## src/rtl/mul_wb_queue.sv

```systemverilog
// mul_wb_queue: writeback merge stage behind the pipelined multiplier.
//
// The main in-order pipe owns the single register-file write port whenever
// it writes. Multiplier results arrive with no backpressure: the multiplier
// never waits. A result that cannot be written at once is parked in a small
// circular FIFO and drained on idle pipe cycles. A result that finds the
// FIFO full with no pop that cycle is lost, and the sticky overflow flag is
// set. There is no valid/ready handshake here, only single-cycle valid
// pulses on each source.
//
// Pending destinations raise combinational RAW hazard flags so that decode
// can stall. A pipe write squashes older queued results for the same rd so
// they can never overwrite the younger value.

module mul_wb_queue #(
    parameter int DEPTH = 4
) (
    input  logic        clk,
    input  logic        reset,
    input  logic        mul_valid_i,
    input  logic [4:0]  mul_rd_i,
    input  logic [63:0] mul_res_i,
    input  logic        pipe_wb_en_i,
    input  logic [4:0]  pipe_rd_i,
    input  logic [63:0] pipe_data_i,
    input  logic [4:0]  rs1_addr_i,
    input  logic [4:0]  rs2_addr_i,
    output logic        rf_wr_en_o,
    output logic [4:0]  rf_wr_addr_o,
    output logic [63:0] rf_wr_data_o,
    output logic        rs1_hazard_o,
    output logic        rs2_hazard_o,
    output logic        wbq_full_o,
    output logic        wbq_empty_o,
    output logic        overflow_o
);

    localparam int              PW         = $clog2(DEPTH);
    localparam logic [PW:0]     FULL_COUNT = (PW + 1)'(DEPTH);
    localparam logic [PW:0]     COUNT_ONE  = (PW + 1)'(1);
    localparam logic [PW-1:0]   PTR_ONE    = PW'(1);

    // FIFO storage: one {valid, rd, data} entry per slot
    logic        ent_valid [DEPTH];
    logic [4:0]  ent_rd    [DEPTH];
    logic [63:0] ent_data  [DEPTH];

    logic [PW-1:0] rd_ptr;
    logic [PW-1:0] wr_ptr;
    logic [PW:0]   count;
    logic          overflow_q;

    // Per-cycle decisions
    logic        head_valid;
    logic        queue_empty;
    logic        queue_full;
    logic        mul_live;
    logic        pipe_kills_mul;
    logic        pipe_squash;
    logic        pop;
    logic        bypass;
    logic        push_req;
    logic        push;
    logic        drop;
    logic        sel_en;
    logic [4:0]  sel_addr;
    logic [63:0] sel_data;

    // Hazard match terms
    logic rs1_match;
    logic rs2_match;

    // Write-port arbitration, push/pop and drop decisions for this cycle
    always_comb begin
        head_valid     = ent_valid[rd_ptr];
        queue_empty    = (count == '0);
        queue_full     = (count == FULL_COUNT);
        mul_live       = mul_valid_i && (mul_rd_i != 5'd0);
        pipe_squash    = pipe_wb_en_i && (pipe_rd_i != 5'd0);
        // The pipe instruction is younger: a mul result for the same rd is
        // dead on arrival and is discarded without counting as overflow.
        pipe_kills_mul = pipe_squash && (pipe_rd_i == mul_rd_i);
        // A pop happens on every idle pipe cycle with something queued,
        // whether the head is still live or has been squashed.
        pop            = !pipe_wb_en_i && !queue_empty;
        bypass         = !pipe_wb_en_i && queue_empty && mul_live;
        push_req       = mul_live && !bypass && !pipe_kills_mul;
        push           = push_req && (!queue_full || pop);
        drop           = push_req && !push;

        sel_en   = 1'b0;
        sel_addr = 5'd0;
        sel_data = 64'd0;
        if (pipe_wb_en_i) begin
            sel_en   = 1'b1;
            sel_addr = pipe_rd_i;
            sel_data = pipe_data_i;
        end else if (pop && head_valid) begin
            sel_en   = 1'b1;
            sel_addr = ent_rd[rd_ptr];
            sel_data = ent_data[rd_ptr];
        end else if (bypass) begin
            sel_en   = 1'b1;
            sel_addr = mul_rd_i;
            sel_data = mul_res_i;
        end
    end

    // RAW hazard flags against live queued entries and the incoming result
    always_comb begin
        rs1_match = 1'b0;
        rs2_match = 1'b0;
        for (int i = 0; i < DEPTH; i++) begin
            if (ent_valid[i] && (ent_rd[i] == rs1_addr_i)) begin
                rs1_match = 1'b1;
            end
            if (ent_valid[i] && (ent_rd[i] == rs2_addr_i)) begin
                rs2_match = 1'b1;
            end
        end
        if (mul_valid_i && (mul_rd_i == rs1_addr_i)) begin
            rs1_match = 1'b1;
        end
        if (mul_valid_i && (mul_rd_i == rs2_addr_i)) begin
            rs2_match = 1'b1;
        end
        rs1_hazard_o = (rs1_addr_i != 5'd0) && rs1_match;
        rs2_hazard_o = (rs2_addr_i != 5'd0) && rs2_match;
    end

    // Status flags derived from the stored count
    always_comb begin
        wbq_full_o  = queue_full;
        wbq_empty_o = queue_empty;
        overflow_o  = overflow_q;
    end

    // Entry storage: squash on pipe writes, retire on pop, fill on push
    always_ff @(posedge clk) begin
        if (reset) begin
            for (int i = 0; i < DEPTH; i++) begin
                ent_valid[i] <= 1'b0;
                ent_rd[i]    <= 5'd0;
                ent_data[i]  <= 64'd0;
            end
        end else begin
            for (int i = 0; i < DEPTH; i++) begin
                if (pipe_squash && (ent_rd[i] == pipe_rd_i)) begin
                    ent_valid[i] <= 1'b0;
                end
            end
            // Clearing on pop keeps stale slots out of the hazard match.
            if (pop) begin
                ent_valid[rd_ptr] <= 1'b0;
            end
            // At full, push+pop targets the slot being popped; the push wins.
            if (push) begin
                ent_valid[wr_ptr] <= 1'b1;
                ent_rd[wr_ptr]    <= mul_rd_i;
                ent_data[wr_ptr]  <= mul_res_i;
            end
        end
    end

    // Read/write pointers and occupancy count
    always_ff @(posedge clk) begin
        if (reset) begin
            rd_ptr <= '0;
            wr_ptr <= '0;
            count  <= '0;
        end else begin
            if (pop) begin
                rd_ptr <= rd_ptr + PTR_ONE;
            end
            if (push) begin
                wr_ptr <= wr_ptr + PTR_ONE;
            end
            if (push && !pop) begin
                count <= count + COUNT_ONE;
            end else if (pop && !push) begin
                count <= count - COUNT_ONE;
            end
        end
    end

    // Sticky overflow: set when a result is lost, cleared only by reset
    always_ff @(posedge clk) begin
        if (reset) begin
            overflow_q <= 1'b0;
        end else if (drop) begin
            overflow_q <= 1'b1;
        end
    end

    // Registered register-file write port
    always_ff @(posedge clk) begin
        if (reset) begin
            rf_wr_en_o   <= 1'b0;
            rf_wr_addr_o <= 5'd0;
            rf_wr_data_o <= 64'd0;
        end else begin
            rf_wr_en_o   <= sel_en;
            rf_wr_addr_o <= sel_addr;
            rf_wr_data_o <= sel_data;
        end
    end

endmodule

```

## config.mk

```make
export PLATFORM = ihp-sg13g2
export DESIGN_NAME = mul_wb_queue
export DESIGN_NICKNAME = d
export VERILOG_FILES = /design/src/rtl/mul_wb_queue.sv
export SDC_FILE = /design/constraint.sdc
export NUM_CORES = 1
export LEC_CHECK = 0
export BUFFER_PORTS_ARGS = -buffer_cell sg13g2_buf_4
export CORE_MARGIN = 24
export CORE_UTILIZATION = 59
export CTS_CLUSTER_DIAMETER = 40
export DETAILED_ROUTE_END_ITERATION = 6
export PLACE_DENSITY = 0.82
export SYNTH_ARGS = -nofsm -noshare
export SYNTH_HDL_FRONTEND = slang
export SYNTH_SLANG_ARGS = --single-unit
```

## constraint.sdc

```tcl
create_clock -name clk -period 1.5 [get_ports clk]
set_input_delay 0.075 -clock clk [delete_from_list [all_inputs] [get_ports clk]]
set_output_delay 0.075 -clock clk [all_outputs]
set_load 0.005 [all_outputs]
```

==> impl_metrics.yaml, run 1 <==
run_status:
  status: "finished with violations"
  failed_checks: "max-fanout violations, negative setup slack"
synthesis:
  ys_ff_latch: 360
  avgSynthCellArea_um2: 18.0
  netlist_instances: 1989
  yosysUniqueCellTypes: 35
  yosysWarnings: 1
  seq_area_frac_synth: 0.492
  netlist_area_um2: 35900
setup_path:
  critPathMaxFanout: 8
  crit_type: "register to register"
  crit_path_start_kind: "register"
  worstPathArrival_ps: 1780
  critical_path.endpoint_type: "register"
  cp_data_required_time_ps: 1760
timing:
  final_hold_viol_count: 0
  worst_hold_slack_ps: 47.1
  setup_violations: 1
  max_slew_margin: 0.849
  finalCritPeriodShare: 1.01
  setup_ws_ps: -15.4
  finalCriticalPeriod_ps: 1520
  skew_ps: 16.4
  rsz0062_at_grt: "yes"
  fmax_mhz: 660
  worstMarginPinSlew_ps: 378
  finalMaxSlewViolations: 0
  drv_fanout: 1
clocking:
  cts.sinks: 360
  path_clk_slew_ps: 20
  cts_buffers: 91
  clock_latency_ps: 410
  root_buffer: "buf_8"
  htree_levels: 4
  cts_tree: "built"
  clockBufferDepth: 3
pwr:
  irDropWorstVdd_uv: 18600
  pwr-share-seq: 0.430
  switching_share: 0.194
  p_switching_mw: 6.16
  p_int_mw: 25.6
  leakage_nw: 1150
  comb_power_share: 0.105
  power.density_nw_per_um2: 645
  clock_power_share: 0.465
placement:
  dp_hpwl_um: 63900
  dpl_cell_area_um2: 41500
  port_buffers: 226
  routabilityCongestion: 0.533
  pre_cts_slack_ps: -171
routing:
  drt_iter0_drc: 2374
  drcViolationCount: 0
  dr.pass1.iters: 5
  vias: 20600
  drt_wl_total_um: 106000
  ant_nets: 0
  wl_per_cell_um: 36.1
  vias_per_cell: 7.02
layout:
  regArea_um2: 17700
  syn_to_final_growth_pct: 37.4
  n_antenna_cell: 0
  nets: 3025
  layout-drive-gt1-share: 0.186
  multi_input_area_um2: 14400
  fin_area_um2: 49300
  fillers: 1863
floorplanning:
  initial_core_util: 0.602
  taps: 0
  dieArea_um2: 86700
  fp.dieW_um: 295
  die_y_um: 295
  pin_count: 227
  coreArea_um2: 59600
  rows: 64
job:
  drv_cap: 0
global_routing:
  grt_overflow: 0
  grt.total_usage: 0.152
  grt_pass1_vias: 19600
  grt_pass1_wl_um: 153000
  antenna_found_initial: 0
  grt_max_degree: 17
worst_hold_path:
  hp-class: "input port to register"
cells in the final DEF, fill, tap and decap left out, drive strengths merged:
cell type and n:
nand3b 3, mux4 70, dfrbpq 360, nor2 9, dlygate4sd3 137, and2 6, xnor2 20, xor2 56
mux2 1, nand2b 1, buf 732, or2 1, nand3 299, and3 2, a21o 1, nor2b 3
a221oi 2, o21ai 281, or4 1, nand4 4, a21oi 358, nor3 10, nor4 15, inv 46
nand2 79, tiehi 360, a22oi 73
registers in the layout, summed over array words and instances, names as in the netlist, named ones only:
name	count
rd_ptr	2
ent_data	256
rf_wr_en_o	1
ent_rd	20
rf_wr_data_o	64
count	3
wr_ptr	2
ent_valid	4
rf_wr_addr_o	5
overflow_o	1
worst max-delay path, cell delays in order, from the launching register on:
cell and delay, ps:
dfrbpq_1 220, xnor2_1 140, and2_2 160, nor3_2 150, buf_8 120, buf_4 130
buf_1 160, nand3_1 160, a21oi_1 130
layout make-up:
cell class | instances | area share
Clock buffer | 113 | 0.0992
Clock inverter | 37 | 0.00560
Inverter | 9 | 0.000994
Multi-Input combinational cell | 1295 | 0.293
Sequential cell | 360 | 0.359
Tie cell | 360 | 0.0530
Timing Repair Buffer | 756 | 0.190
logic make-up (layout without fill, tap and decap cells):
| family | after synthesis | after routing | share of synthesized area |
|---|---|---|---|
| AOI/OAI and AO/OA | 715 | 715 | 0.185 |
| and+or+nand+nor | 433 | 433 | 0.109 |
| DFF | 360 | 360 | 0.492 |
| buffers and inverters | 333 | 915 | 0.108 |
| xor gates and xnor gates | 76 | 76 | 0.0308 |
| muxes | 71 | 71 | 0.0749 |
| other | 1 | 360 | 0.000202 |
Yosys cell counts:
master | number | share of area
dfrbpq_1 | 360 | 0.49
a21oi_1 | 357 | 0.090
nand3_1 | 299 | 0.076
o21ai_1 | 281 | 0.071
buf_1 | 158 | 0.032
nand2_1 | 78 | 0.016
a22oi_1 | 73 | 0.022
mux4_1 | 70 | 0.074
buf_2 | 63 | 0.016
xor2_1 | 56 | 0.023
buf_4 | 51 | 0.021
buf_8 | 45 | 0.030
xnor2_1 | 20 | 0.0081
nor4_1 | 13 | 0.0039
inv_1 | 9 | 0.0014
nor2_1 | 8 | 0.0016
buf_16 | 7 | 0.0089
and2_1 | 6 | 0.0015
nor3_1 | 5 | 0.0013
nor3_2 | 5 | 0.0023
nand4_1 | 4 | 0.0012
nand3b_1 | 3 | 0.0011
nor2b_1 | 3 | 0.00076
a221oi_1 | 2 | 0.00081
and3_1 | 2 | 0.00071
nor4_2 | 2 | 0.0012
a21o_2 | 1 | 0.00040
a21oi_2 | 1 | 0.00040
mux2_1 | 1 | 0.00051
nand2_2 | 1 | 0.00030
nand2b_1 | 1 | 0.00025
nor2_2 | 1 | 0.00030
or2_1 | 1 | 0.00025
or4_1 | 1 | 0.00040
tiehi | 1 | 0.00020
through the flow:
step / cells / TNS (ps) / utilization / total power [mW]
2_1_floorplan: 2348 / 0 / - / 15.7
3_3_place_gp: 2622 / 0 / 0.697 / 16.5
3_5_place_dp: 2624 / -4060 / 0.697 / 16.5
4_1_cts: 2912 / 0 / 0.822 / 31.3
5_1_grt: 2930 / -299 / 0.827 / 32.3
6_report: 2930 / -15.4 / 0.827 / 31.8
power groups by stage:
stage	Clock (mW)	Combinational, mW	Sequential [mW]
2_1_floorplan	0	2.02	13.6
3_3_place_gp	0	2.77	13.7
3_5_place_dp	0	2.82	13.7
4_1_cts	14.6	3.11	13.6
5_1_grt	15.2	3.51	13.7
6_report	14.8	3.33	13.6
worst paths after layout:
kind / from / endpoint / slack, ps / depth (start not counted)
setup / recovery: count[2] / ent_data[3][1] / -20 / 8
hold / removal: pipe_wb_en_i / rf_wr_data_o[8] / 50 / 4
setup reg to reg: count[2] / ent_data[3][1] / -20 / 8
hold reg to reg: ent_data[1][56] / ent_data[1][56] / 310 / 2
routing by layer:
metal / global-route usage / vias to the layer above / wire [µm]
Metal1: - / 8998 / -
Metal2: 0.399 / 9778 / 51700
Metal3: 0.206 / 1759 / 40300
Metal4: 0.0268 / 37 / 13600
Metal5: 0.000160 / - / 264
what timing repair did:
item,CTS,global route
cloned,0,0
setup buffers,1,18
endpoints found under the setup margin,34,152
resized for setup,9,49
hold buffers,137,0
pin swaps,1,8
hold endpoints to repair,330,0
Power figures use the tool's default switching activity.
==> inputs of run 2 (changes only) <==
==> constraint.sdc (replaced) <==
create_clock -name clk -period 1.5 [get_ports clk]
set_input_delay 0.15 -clock clk [delete_from_list [all_inputs] [get_ports clk]]
set_output_delay 0.15 -clock clk [all_outputs]
set_load 0.005 [all_outputs]
==> impl_metrics.yaml, run 2 (synthesized netlist as in run 1, its figures left out) <==
run_status:
  status: "finished with violations"
  failed_checks: "max-fanout violations, negative setup slack"
worst_hold_path:
  hold_path_startpoint: "reset"
  whs_path_depth: 4
  min_to: "count[0]"
  hp-class: "input port to register"
setup_path:
  r2r_cells: 5
  worstPathArrival_ps: 1800
  crit_start: "pipe_rd_i[4]"
  r2r_slack_ps: -20
  critical_path.endpoint_type: "register"
  crit_path_start_kind: "input port"
  cp_data_required_time_ps: 1770
  r2r_end: "rf_wr_data_o[24]"
  critPathMaxFanout: 8
  crit_type: "input port to register"
timing:
  finalCriticalPeriod_ps: 1530
  rsz0062_at_grt: "yes"
  finalCritPeriodShare: 1.02
  skew_ps: 7.88
  setup_ws_ps: -32.3
  final_hold_viol_count: 0
  fmax_mhz: 653
  max_slew_margin: 0.862
  worstMarginPinSlew_ps: 346
  drv_fanout: 1
  finalMaxSlewViolations: 0
  setup_violations: 15
routing:
  metal2_length_um: 53200
  drcViolationCount: 0
  metal3_length_um: 41100
  drt_iter0_drc: 2357
  drt_wl_total_um: 109000
  ant_nets: 0
  wl_per_cell_um: 36.8
  wl_metal4_um: 14800
  dr.pass1.iters: 5
  vias: 21200
  vias_per_cell: 7.13
placement:
  dp_hpwl_um: 64600
  port_buffers: 226
  dpl_cell_area_um2: 41600
  pre_cts_slack_ps: -56.8
  routabilityCongestion: 0.535
layout:
  layout-drive-gt1-share: 0.195
  layout.cells.most_common: "tiehi"
  fin_area_um2: 50000
  regArea_um2: 17700
  largest_reg_flops: 256
  top_regs: "ent_data x256, rf_wr_data_o x64, ent_rd x20"
  syn_to_final_growth_pct: 39.4
  regMostFlops: "ent_data"
  n_antenna_cell: 0
  final_cell_mix: "360 x tiehi, 347 x a21oi_1, 340 x dfrbpq_1, 299 x nand3_1, 281 x o21ai_1"
  fillers: 1734
  multi_input_area_um2: 14500
  nets: 3068
clocking:
  cts_tree: "built"
  cts_buffers: 93
  clock_latency_ps: 410
  htree_levels: 4
  cts.sinks: 360
  root_buffer: "buf_8"
  clockBufferDepth: 3
  path_clk_slew_ps: 20
pwr:
  p_int_mw: 26.1
  switching_share: 0.194
  comb_power_share: 0.105
  leakage_nw: 1140
  p_switching_mw: 6.30
  clock_power_share: 0.473
  pwr-share-seq: 0.421
  power.density_nw_per_um2: 648
  irDropWorstVdd_uv: 12600
global_routing:
  antenna_found_initial: 0
  grt_overflow: 0
  grt_pass1_vias: 19800
  grt_max_degree: 17
  grt.total_usage: 0.154
  grt_pass1_wl_um: 155000
floorplanning:
  die_y_um: 295
  fp.dieW_um: 295
  dieArea_um2: 86700
  taps: 0
  pin_count: 227
  coreArea_um2: 59600
  initial_core_util: 0.602
  rows: 64
job:
  drv_cap: 0
-- run 2: cell type report --
| class | count | area share |
|---|---|---|
| Clock buffer | 121 | 0.102 |
| Clock inverter | 31 | 0.00443 |
| Inverter | 9 | 0.000980 |
| Multi-Input combinational cell | 1295 | 0.289 |
| Sequential cell | 360 | 0.354 |
| Tie cell | 360 | 0.0523 |
| Timing Repair Buffer | 797 | 0.197 |
-- run 2: worst max path at each step --
stage | endpoint | slack, ps | depth (start not counted)
4_1_cts | rs1_hazard_o | -20 | 6
3_3_place_gp | ent_data[0][0] | -20 | 9
6_report | ent_data[0][5] | -30 | 13
2_1_floorplan | count[1] | 270 | 9
5_1_grt | rs1_hazard_o | -100 | 6
3_5_place_dp | ent_data[2][0] | -60 | 10
-- run 2: worst max-delay path: stages --
cell           delay (ps)
dlygate4sd3_1         380
buf_8                 100
xor2_1                120
nor4_2                 60
buf_2                 120
buf_1                  90
a21oi_2                90
buf_2                 110
buf_8                  90
buf_8                  90
buf_2                 130
nand3_1               160
a21oi_1               110
-- run 2: metal layers --
layer | part of all wire | global-route usage | up-vias
Metal4 | 0.14 | 0.0271 | 51
Metal5 | 0.0022 | 0 | -
Metal2 | 0.49 | 0.407 | 10100
Metal3 | 0.38 | 0.207 | 1973
Metal1 | - | - | 9052
-- run 2: per-stage QoR --
stage	hold WS, ps	setup TNS (ps)	util	instances	total power, mW
2_1_floorplan	260	0	-	2348	15.7
5_1_grt	36.8	-396	0.839	2973	32.9
3_5_place_dp	296	-398	0.698	2634	16.5
6_report	65.3	-199	0.839	2973	32.4
3_3_place_gp	290	-57.3	0.698	2634	16.5
4_1_cts	18.9	-20.5	0.825	2921	31.8
-- run 2: what timing repair did --
item / 4_1_cts / 5_1_grt
hold buffers: 133 / 0
setup buffers: 2 / 52
setup endpoints to repair: 12 / 257
resized for setup: 17 / 84
pin swaps: 2 / 39
endpoints found under the hold margin: 325 / 0
-- run 2: power by group through the flow --
| stage | Clock [mW] | Sequential, mW | Combinational, mW |
|---|---|---|---|
| 4_1_cts | 15.1 | 13.6 | 3.12 |
| 3_5_place_dp | 0 | 13.7 | 2.83 |
| 2_1_floorplan | 0 | 13.6 | 2.02 |
| 3_3_place_gp | 0 | 13.7 | 2.77 |
| 6_report | 15.3 | 13.7 | 3.41 |
| 5_1_grt | 15.7 | 13.7 | 3.58 |
